--- src/rtl/ctrl_frame_sequencer.sv ---
// ctrl_frame_sequencer: sole driver of the control-frame stack.
// Turns decoded control ops (PUSH, END, BR L, RETURN) into push/pop sequences,
// one stack access per cycle, and reports the resolved control-flow target.
// Frame = {type[14:13], retu_num[12], sp_tag[11:8], retu_addr[7:0]}.
//
// Handshake: a command transfers on a rising edge where cmd_valid && cmd_ready.
// cmd_ready is high only in IDLE, so the decoder must hold cmd_valid and its
// payload stable until that edge. Each accepted command produces exactly one
// done_valid pulse, unless reset intervenes.
module ctrl_frame_sequencer #(
  parameter int FRAME_W = 15,
  parameter int DEPTH   = 16,
  parameter int CNT_W   = 5
) (
  input  logic               clk,
  input  logic               rst,
  input  logic               cmd_valid,
  output logic               cmd_ready,
  input  logic [1:0]         cmd_op,
  input  logic [FRAME_W-1:0] cmd_frame,
  input  logic [CNT_W-1:0]   cmd_depth,
  output logic               stk_push,
  output logic               stk_pop,
  output logic [FRAME_W-1:0] stk_push_data,
  input  logic [FRAME_W-1:0] stk_top_data,
  output logic               done_valid,
  output logic               done_jump,
  output logic [7:0]         done_addr,
  output logic [3:0]         done_sp_tag,
  output logic               done_retu_num,
  output logic               done_err,
  output logic [CNT_W-1:0]   occupancy,
  output logic [1:0]         dbg_state
);

  typedef enum logic [1:0] {
    S_IDLE = 2'd0,
    S_PUSH = 2'd1,
    S_WALK = 2'd2,
    S_DONE = 2'd3
  } state_t;

  localparam logic [1:0] OP_PUSH   = 2'b00;
  localparam logic [1:0] OP_END    = 2'b01;
  localparam logic [1:0] OP_BR     = 2'b10;
  localparam logic [1:0] OP_RET    = 2'b11;
  localparam logic [1:0] TYPE_CALL = 2'b01;
  localparam logic [1:0] TYPE_LOOP = 2'b11;
  localparam logic [CNT_W-1:0] OCC_FULL = CNT_W'(DEPTH);
  localparam logic [CNT_W-1:0] OCC_ONE  = CNT_W'(1);

  state_t             r_state, w_nxt_state;
  logic [1:0]         r_op, w_nxt_op;
  logic [FRAME_W-1:0] r_frame, w_nxt_frame;
  logic [CNT_W-1:0]   r_cnt, w_nxt_cnt;
  logic [CNT_W-1:0]   r_occ;
  logic [FRAME_W-1:0] r_res, w_nxt_res;
  logic               r_jump, w_nxt_jump;
  logic               r_err, w_nxt_err;
  logic               w_push, w_pop;
  logic [1:0]         w_top_type;
  logic               w_is_done;

  assign w_top_type = stk_top_data[FRAME_W-1 -: 2];
  assign w_is_done  = (r_state == S_DONE);

  // Next-state, strobe and result-capture decode
  always_comb begin
    w_nxt_state = r_state;
    w_nxt_op    = r_op;
    w_nxt_frame = r_frame;
    w_nxt_cnt   = r_cnt;
    w_nxt_res   = r_res;
    w_nxt_jump  = r_jump;
    w_nxt_err   = r_err;
    w_push      = 1'b0;
    w_pop       = 1'b0;
    case (r_state)
      S_IDLE: begin
        if (cmd_valid) begin
          w_nxt_op    = cmd_op;
          w_nxt_frame = cmd_frame;
          w_nxt_cnt   = cmd_depth;
          w_nxt_res   = cmd_frame;
          w_nxt_jump  = 1'b0;
          w_nxt_err   = 1'b0;
          if (cmd_op == OP_PUSH) begin
            if (r_occ == OCC_FULL) begin
              w_nxt_err   = 1'b1;
              w_nxt_state = S_DONE;
            end else begin
              w_nxt_state = S_PUSH;
            end
          end else if ((r_occ == '0) || ((cmd_op == OP_BR) && (cmd_depth >= r_occ))) begin
            // Nothing to pop or label out of range: report without touching the stack.
            w_nxt_res   = '0;
            w_nxt_err   = 1'b1;
            w_nxt_state = S_DONE;
          end else begin
            w_nxt_state = S_WALK;
          end
        end
      end
      S_PUSH: begin
        w_push      = 1'b1;
        w_nxt_res   = r_frame;
        w_nxt_jump  = 1'b0;
        w_nxt_state = S_DONE;
      end
      S_WALK: begin
        case (r_op)
          OP_END: begin
            w_pop       = 1'b1;
            w_nxt_res   = stk_top_data;
            w_nxt_jump  = (w_top_type == TYPE_CALL);
            w_nxt_state = S_DONE;
          end
          OP_BR: begin
            if (r_cnt != '0) begin
              w_pop     = 1'b1;
              w_nxt_cnt = r_cnt - OCC_ONE;
            end else begin
              // Target frame: a loop frame stays so the loop can iterate again.
              w_pop       = (w_top_type != TYPE_LOOP);
              w_nxt_res   = stk_top_data;
              w_nxt_jump  = 1'b1;
              w_nxt_state = S_DONE;
            end
          end
          OP_RET: begin
            w_pop = 1'b1;
            if (w_top_type == TYPE_CALL) begin
              w_nxt_res   = stk_top_data;
              w_nxt_jump  = 1'b1;
              w_nxt_state = S_DONE;
            end else if (r_occ == OCC_ONE) begin
              // Last frame popped and no call frame found.
              w_nxt_res   = '0;
              w_nxt_err   = 1'b1;
              w_nxt_state = S_DONE;
            end
          end
          default: w_nxt_state = S_DONE;
        endcase
      end
      S_DONE:  w_nxt_state = S_IDLE;
      default: w_nxt_state = S_IDLE;
    endcase
  end

  // State, latched command, result and occupancy registers
  always_ff @(posedge clk) begin
    if (rst) begin
      r_state <= S_IDLE;
      r_op    <= OP_PUSH;
      r_frame <= '0;
      r_cnt   <= '0;
      r_occ   <= '0;
      r_res   <= '0;
      r_jump  <= 1'b0;
      r_err   <= 1'b0;
    end else begin
      r_state <= w_nxt_state;
      r_op    <= w_nxt_op;
      r_frame <= w_nxt_frame;
      r_cnt   <= w_nxt_cnt;
      r_res   <= w_nxt_res;
      r_jump  <= w_nxt_jump;
      r_err   <= w_nxt_err;
      if (w_push && (r_occ != OCC_FULL)) begin
        r_occ <= r_occ + OCC_ONE;
      end else if (w_pop && (r_occ != '0)) begin
        r_occ <= r_occ - OCC_ONE;
      end
    end
  end

  assign cmd_ready     = (r_state == S_IDLE);
  assign stk_push      = w_push;
  assign stk_pop       = w_pop;
  assign stk_push_data = r_frame;
  assign done_valid    = w_is_done;
  assign done_jump     = w_is_done & r_jump;
  assign done_err      = w_is_done & r_err;
  assign done_addr     = w_is_done ? r_res[7:0]  : 8'h00;
  assign done_sp_tag   = w_is_done ? r_res[11:8] : 4'h0;
  assign done_retu_num = w_is_done & r_res[12];
  assign occupancy     = r_occ;
  assign dbg_state     = r_state;

endmodule
--- config.mk ---
export PLATFORM = ihp-sg13g2
export DESIGN_NAME = ctrl_frame_sequencer
export DESIGN_NICKNAME = d
export VERILOG_FILES = /design/src/rtl/ctrl_frame_sequencer.sv
export SDC_FILE = /design/constraint.sdc
export NUM_CORES = 1
export LEC_CHECK = 0
export ABC_AREA = 0
export BUFFER_PORTS_ARGS = -buffer_cell sg13g2_buf_2
export CAP_MARGIN = 40
export CORE_UTILIZATION = 40
export DETAILED_ROUTE_END_ITERATION = 6
export GPL_TIMING_DRIVEN = 0
export MAX_ROUTING_LAYER = Metal4
export PLACE_DENSITY_LB_ADDON = 0.08
export RECOVER_POWER = 50
export SKIP_CTS_REPAIR_TIMING = 1
export SLEW_MARGIN = 20
export SYNTH_ARGS = -nofsm -noshare
export SYNTH_HDL_FRONTEND = slang
export SYNTH_SLANG_ARGS = --single-unit
--- constraint.sdc ---
create_clock -name clk -period 1.5 [get_ports clk]
set_clock_uncertainty 0.1 [all_clocks]
set_input_delay 0.225 -clock clk [delete_from_list [all_inputs] [get_ports clk]]
set_output_delay 0.225 -clock clk [all_outputs]
set_load 0.01 [all_outputs]
==> impl_results.md, run 1 <==
* Max-slew violations at 0
* Leak Pwr at 341 nW
* CP startpoint kind: flop
* Setup WS pre-CTS at -0.730 ns
* Clock Latency Late Sink at 0.23 ns
* Hold path start: cmd_frame[13]
* Max Fclk at 601 MHz
* DR vias at 2,818
* Share of layout cells above drive strength 1 at 23.0%
* Length of the first detailed-routing pass in iterations at 4
* Failing checks: setup timing
* Critical path endpoint: r_res[4]
* Initial antenna violation count at 0
* Multi-input combinational cell area at 2410 µm²
* Tmin final at 1.66 ns
* FILL cells at 681
* HP Class: input port to flop
* Root Buffer: buf_4
* Nature of the critical path endpoint: flop
* CP arrival at 1.68 ns
* Vias in the first global route at 2,890
* Die Y at 145 µm
* Design Power at 0.00299 W
* CTS Buffer Depth at 2
* Peak supply drop at 18.3 mV
* Seq/Total Area, Yosys at 44.8%
* Tap cells at 0
* DP HPWL at 9510 µm
* Synth Cell Area at 4810 µm²
* Worst Tran Pin Value at 0.229 ns
* Overall routed net length at 12,600 µm
* Clk slew on worst S/H paths at 0.05 ns
* CTS tree: built
* IO Port Bufs at 79
* Pwr/cell area at 453 nW/µm²
* # H-tree levels at 3
* Antenna viol nets, final at 0
* Area Growth Syn to Fin at 37.2%
* Worst-case reg-to-reg path depth at 12
* Chip Width at 145 µm
* Critical path class: flop to flop
* Critical Path RT at 1.52 ns
* RSZ-0062 raised after global routing: true
* Synthesized flop and latch total at 44
* Metal4 Routed Length at 539 µm
* Yosys cell types at 33
* Metal3 wire len at 5620 µm
* Status: complete, but fails checks
* Number of max-fanout violations in the final report at 0
* Reg2reg end: r_res[4]
* CTS Buf Count at 9
* Routability cong. at 0.621
* Full die area at 20,900 µm²
* Part of the cycle the worst path needs at 111%
* First-pass GRT wire length at 19,300 µm
* Setup TNS at -1.77 ns
* N_diodes at 0
* Syn Inst Count at 325
* Wire per inst at 25.0 µm
* # rows at 28
* Setup WS post-layout at -0.164 ns
* Clock sink count at 44
* FF/Latch Area at 2160 µm²
* Crit. Startpoint: dbg_state[1]
* Largest net degree at the start of global routing at 9
* Core area at 11,500 µm²
* Starting density of the core at 41.7%
* Critical R2R Launch: dbg_state[1]
* Ys Warns at 1
* Final nets at 542
* WL Metal2 at 6460 µm
* Worst rel slew slack at 90.9%
* # IOs at 81
* Post-layout util at 57.2%
* Final setup fails at 13
* Initial DRC count at 207
* Vias per cell at 5.59
* Hold Fails Final Rpt at 0
* R2R Setup Slk at -0.16 ns
* Fin Hold WS at 0.0560 ns
* Total gr overflow at 0
* Maximum fanout along the worst path at 8
* Max-cap viol count at 0
* DRC viols at 0
* All-Layer GR Usage at 11.4%
* Syn avg cell area at 14.8 µm²
sequential cells by signal, summed over array words and instances (netlist names):
| signal | count |
|---|---|
| dbg_state | 2 |
| occupancy | 5 |
| stk_push_data | 15 |
| r_res | 13 |
| r_op | 2 |
| r_cnt | 5 |
| r_jump | 1 |
| r_err | 1 |
Yosys cell counts:
cell / instances / area, µm²
a21o_1: 16 / 203
a21oi_1: 30 / 272
a21oi_2: 1 / 14.5
a221oi_1: 4 / 58.1
a22oi_1: 18 / 195
and2_1: 35 / 318
and3_1: 4 / 50.8
and4_1: 1 / 14.5
buf_1: 11 / 79.8
buf_2: 2 / 18.1
buf_4: 1 / 14.5
buf_8: 6 / 142
dfrbpq_1: 44 / 2160
inv_1: 7 / 38.1
mux2_2: 1 / 20.0
nand2_1: 44 / 319
nand2_2: 1 / 10.9
nand2b_1: 9 / 81.6
nand3_1: 5 / 45.4
nand3b_1: 1 / 12.7
nand4_1: 2 / 21.8
nor2_1: 32 / 232
nor2b_1: 6 / 54.4
nor2b_2: 1 / 12.7
nor3_1: 20 / 181
nor3_2: 1 / 16.3
nor4_1: 3 / 32.7
o21ai_1: 13 / 118
or3_1: 2 / 25.4
or4_1: 1 / 14.5
tiehi: 1 / 7.26
xnor2_1: 1 / 14.5
xor2_1: 1 / 14.5
kinds of logic (layout without fill, tap and decap cells):
| family | Yosys count | after routing | share of synthesized area, % |
|---|---|---|---|
| AOI/OAI and AO/OA | 82 | 82 | 17.9 |
| xor gates and xnor gates | 2 | 2 | 0.604 |
| buffers and inverters | 27 | 163 | 6.07 |
| DFF | 44 | 44 | 44.8 |
| muxes | 1 | 1 | 0.415 |
| other | 1 | 44 | 0.151 |
| and+or+nand+nor | 168 | 168 | 30.0 |
cell usage in the layout, fill, tap and decap left out, drive strengths merged:
| master | count |
|---|---|
| or4 | 1 |
| nand2b | 9 |
| or3 | 2 |
| xor2 | 1 |
| and2 | 35 |
| nand2 | 45 |
| mux2 | 1 |
| nand4 | 2 |
| inv | 11 |
| a21o | 16 |
| nor3 | 21 |
| nor4 | 3 |
| dfrbpq | 44 |
| nor2b | 7 |
| tiehi | 44 |
| buf | 152 |
| and3 | 4 |
| a21oi | 31 |
| nor2 | 32 |
| a22oi | 18 |
| a221oi | 4 |
| nand3 | 5 |
| o21ai | 13 |
| and4 | 1 |
| nand3b | 1 |
| xnor2 | 1 |
layout make-up:
cell class,count,share of cell area (%)
repair buffers,125,19.3
multi-input cells,253,36.5
flip-flops and latches,44,32.7
plain buffers,18,3.77
tie cells,44,4.84
clock buffers,9,1.98
clock inverters,4,0.330
inverters,7,0.577
layer usage:
metal	vias up	global-route usage, %	part of all wire (%)
Metal1	1473	-	-
Metal2	1272	20.7	51
Metal3	73	12.9	45
Metal4	0	0.196	4.3
Metal5	-	-	0
through the flow:
stage,std cells,cell area [µm²]
2_1_floorplan,368,5120
3_3_place_gp,447,5840
3_5_place_dp,469,6000
4_1_cts,482,6150
5_1_grt,504,6600
6_report,504,6600
critical path, cell delays in order (launching register included):
cell and delay [ns]:
dfrbpq_2 0.22, nor2b_2 0.13, buf_8 0.09, buf_16 0.06, nand4_1 0.14, a22oi_1 0.14
buf_4 0.13, buf_16 0.08, nand2_2 0.04, a21oi_2 0.13, buf_8 0.12, buf_16 0.07
a21o_1 0.10
power by group:
| group | total, W | internal [W] | switching (W) |
|---|---|---|---|
| sequential | 0.00178 | 0.00173 | 0.0000493 |
| clock | 0.000513 | 0.000229 | 0.000284 |
| combinational | 0.000692 | 0.000352 | 0.000340 |
worst min-delay path by stage:
stage | endpoint | slack, ns | cells after the start
after global routing | stk_push_data[13] | 0.03 | 3
after CTS | stk_push_data[13] | 0.05 | 3
after detailed placement | stk_push_data[13] | 0.19 | 2
after floorplan | r_jump | 0.18 | 2
final | stk_push_data[13] | 0.06 | 3
after global placement | stk_push_data[13] | 0.19 | 2
Power figures use the tool's default switching activity.
==> run 2: changes to the inputs <==
--- a/config.mk
+++ b/config.mk
@@ -8,11 +8,13 @@
 export ABC_AREA = 0
 export BUFFER_PORTS_ARGS = -buffer_cell sg13g2_buf_2
 export CAP_MARGIN = 40
-export CORE_UTILIZATION = 40
+export CELL_PAD_IN_SITES_DETAIL_PLACEMENT = 1
+export CELL_PAD_IN_SITES_GLOBAL_PLACEMENT = 2
+export CORE_UTILIZATION = 33
 export DETAILED_ROUTE_END_ITERATION = 6
 export GPL_TIMING_DRIVEN = 0
 export MAX_ROUTING_LAYER = Metal4
-export PLACE_DENSITY_LB_ADDON = 0.08
+export PLACE_DENSITY_LB_ADDON = 0.1
 export RECOVER_POWER = 50
 export SKIP_CTS_REPAIR_TIMING = 1
 export SLEW_MARGIN = 20
==> constraint.sdc (replaced) <==
create_clock -name clk -period 1.9 [get_ports clk]
set_clock_uncertainty 0.1 [all_clocks]
set_input_delay 0.285 -clock clk [delete_from_list [all_inputs] [get_ports clk]]
set_output_delay 0.285 -clock clk [all_outputs]
set_load 0.01 [all_outputs]
==> impl_results.md, run 2 (synthesized netlist as in run 1, its figures left out) <==
* Critical R2R Launch: dbg_state[1] (unchanged)
* Pwr/cell area at 370 nW/µm² (was 453 nW/µm²)
* Final setup fails at 0 (was 13)
* Clock Latency Late Sink at 0.23 ns (about the same)
* Net Sw Frac at 23.1% (was 22.6%)
* Critical Path RT at 1.92 ns (was 1.52 ns)
* Wire per inst at 28.1 µm (was 25.0 µm)
* CP arrival at 1.81 ns (was 1.68 ns)
* Clk slew on worst S/H paths at 0.05 ns (about the same)
* Root Buffer: buf_4 (unchanged)
* Nature of the critical path endpoint: flop (unchanged)
* DP HPWL at 10,700 µm (was 9510 µm)
* Placed Cells incl. Taps at 469 (unchanged)
* Length of the first detailed-routing pass in iterations at 4 (unchanged)
* Clock sink count at 44 (unchanged)
* Peak supply drop at 5.51 mV (was 18.3 mV)
* Fin cells at 487 (was 504)
* Slowest stage delay, CP at 0.22 ns (about the same)
* Max Fclk at 557 MHz (was 601 MHz)
* Fin Hold WS at 0.120 ns (was 0.0560 ns)
* Crit. Startpoint: dbg_state[1] (unchanged)
* Commonest non-fill, non-tap cells in the layout: buf_2, buf_1, nand2_1, tiehi, dfrbpq_1 (was buf_2, buf_1, tiehi)
* Starting density of the core at 34.2% (was 41.7%)
* # IOs at 81 (unchanged)
* # rows at 31 (was 28)
* Antenna viol nets, final at 0 (unchanged)
* Share of layout cells above drive strength 1 at 19.5% (was 23.0%)
* Tap cells at 0 (unchanged)
* Core area at 14,100 µm² (was 11,500 µm²)
* Switch Pwr at 0.000531 W (was 0.000674 W)
* IO Port Bufs at 79 (unchanged)
* DRC viols at 0 (unchanged)
* All-Layer GR Usage at 10.8% (was 11.4%)
* Chip Width at 156 µm (was 145 µm)
* Part of the cycle the worst path needs at 94.5% (was 111%)
* Reg power frac at 61.2% (was 59.6%)
* Design Power at 0.00230 W (was 0.00299 W)
* CP startpoint kind: flop (unchanged)
* Critical path endpoint: r_res[10] (was r_res[4])
* Tmin final at 1.80 ns (was 1.66 ns)
* CTS tree: built (unchanged)
* Largest net degree at the start of global routing at 9 (unchanged)
* Initial antenna violation count at 0 (unchanged)
* Slowest-stage cell, CP: dfrbpq_2 (unchanged)
* DR vias at 2,631 (was 2,818)
* R2R Setup Slk at 0.10 ns (was -0.16 ns)
* HP Class: input port to flop (unchanged)
* Critical path class: flop to flop (unchanged)
* N_diodes at 0 (unchanged)
* Area Growth Syn to Fin at 29.0% (was 37.2%)
* Max-slew violations at 0 (unchanged)
* Leak Pwr at 468 nW (was 341 nW)
* Max reg flops at 15 (unchanged)
* Final nets at 525 (was 542)
* Worst-case reg-to-reg path depth at 12 (unchanged)
* CTS Buffer Depth at 2 (unchanged)
* Comb power frac at 20.9% (was 23.2%)
* CTS Buf Count at 9 (unchanged)
* Post-layout util at 44.1% (was 57.2%)
* Pint at 0.00177 W (was 0.00231 W)
* Vias in the first global route at 2,898 (was 2,890)
* Initial DRC count at 131 (was 207)
* Worst rel slew slack at 86.4% (was 90.9%)
* Overall routed net length at 13,700 µm (was 12,600 µm)
* Vias per cell at 5.40 (was 5.59)
* Maximum fanout along the worst path at 8 (unchanged)
* # H-tree levels at 3 (unchanged)
* Full die area at 24,300 µm² (was 20,900 µm²)
* Status: completed (was complete, but fails checks)
* Commonest non-fill, non-tap cell in the layout: buf_2 (unchanged)
* Hold Fails Final Rpt at 0 (unchanged)
* Clk pwr share at 18.0% (was 17.2%)
* CP cell instances: nor2b_2 -> buf_8 -> buf_2 -> nand4_1 -> a22oi_1 -> buf_4 -> buf_4 -> nand2_2 -> a21oi_2 -> buf_8 -> buf_2 -> a21o_1 (was nor2b_2 -> buf_8 -> buf_16 -> nand4_1 -> a22oi_1 -> buf_4 -> buf_16 -> nand2_2 -> a21oi_2 -> buf_8 -> buf_16 -> a21o_1)
* First-pass GRT wire length at 20,800 µm (was 19,300 µm)
* Max-cap viol count at 0 (unchanged)
* Total gr overflow at 0 (unchanged)
* Die Y at 156 µm (was 145 µm)
* Number of max-fanout violations in the final report at 0 (unchanged)
* Worst Tran Pin Value at 0.341 ns (was 0.229 ns)
* Routability cong. at 0.639 (was 0.621)
* Reg2reg end: r_res[10] (was r_res[4])
run 2: cell count changes in the layout (fill, tap and decap cells not counted), moves of 3 or more:
cell    before  now
buf_16       3    0
buf_4       16   12
buf_8       12    7
buf_1       53   48
run 2: how the worst min path moves through the flow:
stage                           start  slack, ns           endpoint  cells after the start
floorplan                      r_jump       0.18             r_jump                      2
global placement    stk_push_data[13]       0.19  stk_push_data[13]                      2
detailed placement  stk_push_data[14]       0.19  stk_push_data[14]                      2
CTS                     cmd_frame[14]       0.11  stk_push_data[14]                      3
global route            cmd_frame[14]       0.09  stk_push_data[14]                      3
finish                  cmd_frame[14]       0.12  stk_push_data[14]                      3
run 2: critical path, delay by kind of cell, from the launching register on:
| kind | cells | cell delay (ns) |
|---|---|---|
| buf+inv | 6 | 0.68 |
| compound gates | 3 | 0.34 |
| simple gates | 3 | 0.35 |
| flops | 1 | 0.22 |
run 2: power by group through the flow:
stage	registers (W)	clock network [W]	logic (W)
finish	0.00141	0.000413	0.000480
global route	0.00141	0.000468	0.000537
CTS	0.00141	0.000422	0.000471
detailed placement	0.00142	0	0.000469
global placement	0.00142	0	0.000433
floorplan	0.00142	0	0.000283
run 2: through the flow:
stage               setup TNS (ns)  setup WS, ns  cell area (µm²)
floorplan                        0         0.515             5120
global placement                 0         0.319             5840
detailed placement           -3.10        -0.329             6000
CTS                          -3.46        -0.343             6150
global route             -0.000577     -0.000577             6200
finish                           0         0.105             6200
run 2: area by class of cell:
cell class	count	area, µm²
fill	1071	7860
multi-input combinational	253	2360
sequential	44	2160
timing repair buffer	106	920
tie	44	319
buffer	20	254
clock buffer	9	131
inverter	7	38.1
clock inverter	4	21.8
run 2: routing by layer:
layer / routed length [µm] / up-vias / global-route usage [%]
Metal5: 0 / - / -
Metal4: 114 / 0 / 0.207
Metal3: 6090 / 22 / 12.2
Metal2: 7460 / 1175 / 19.6
Metal1: - / 1434 / -
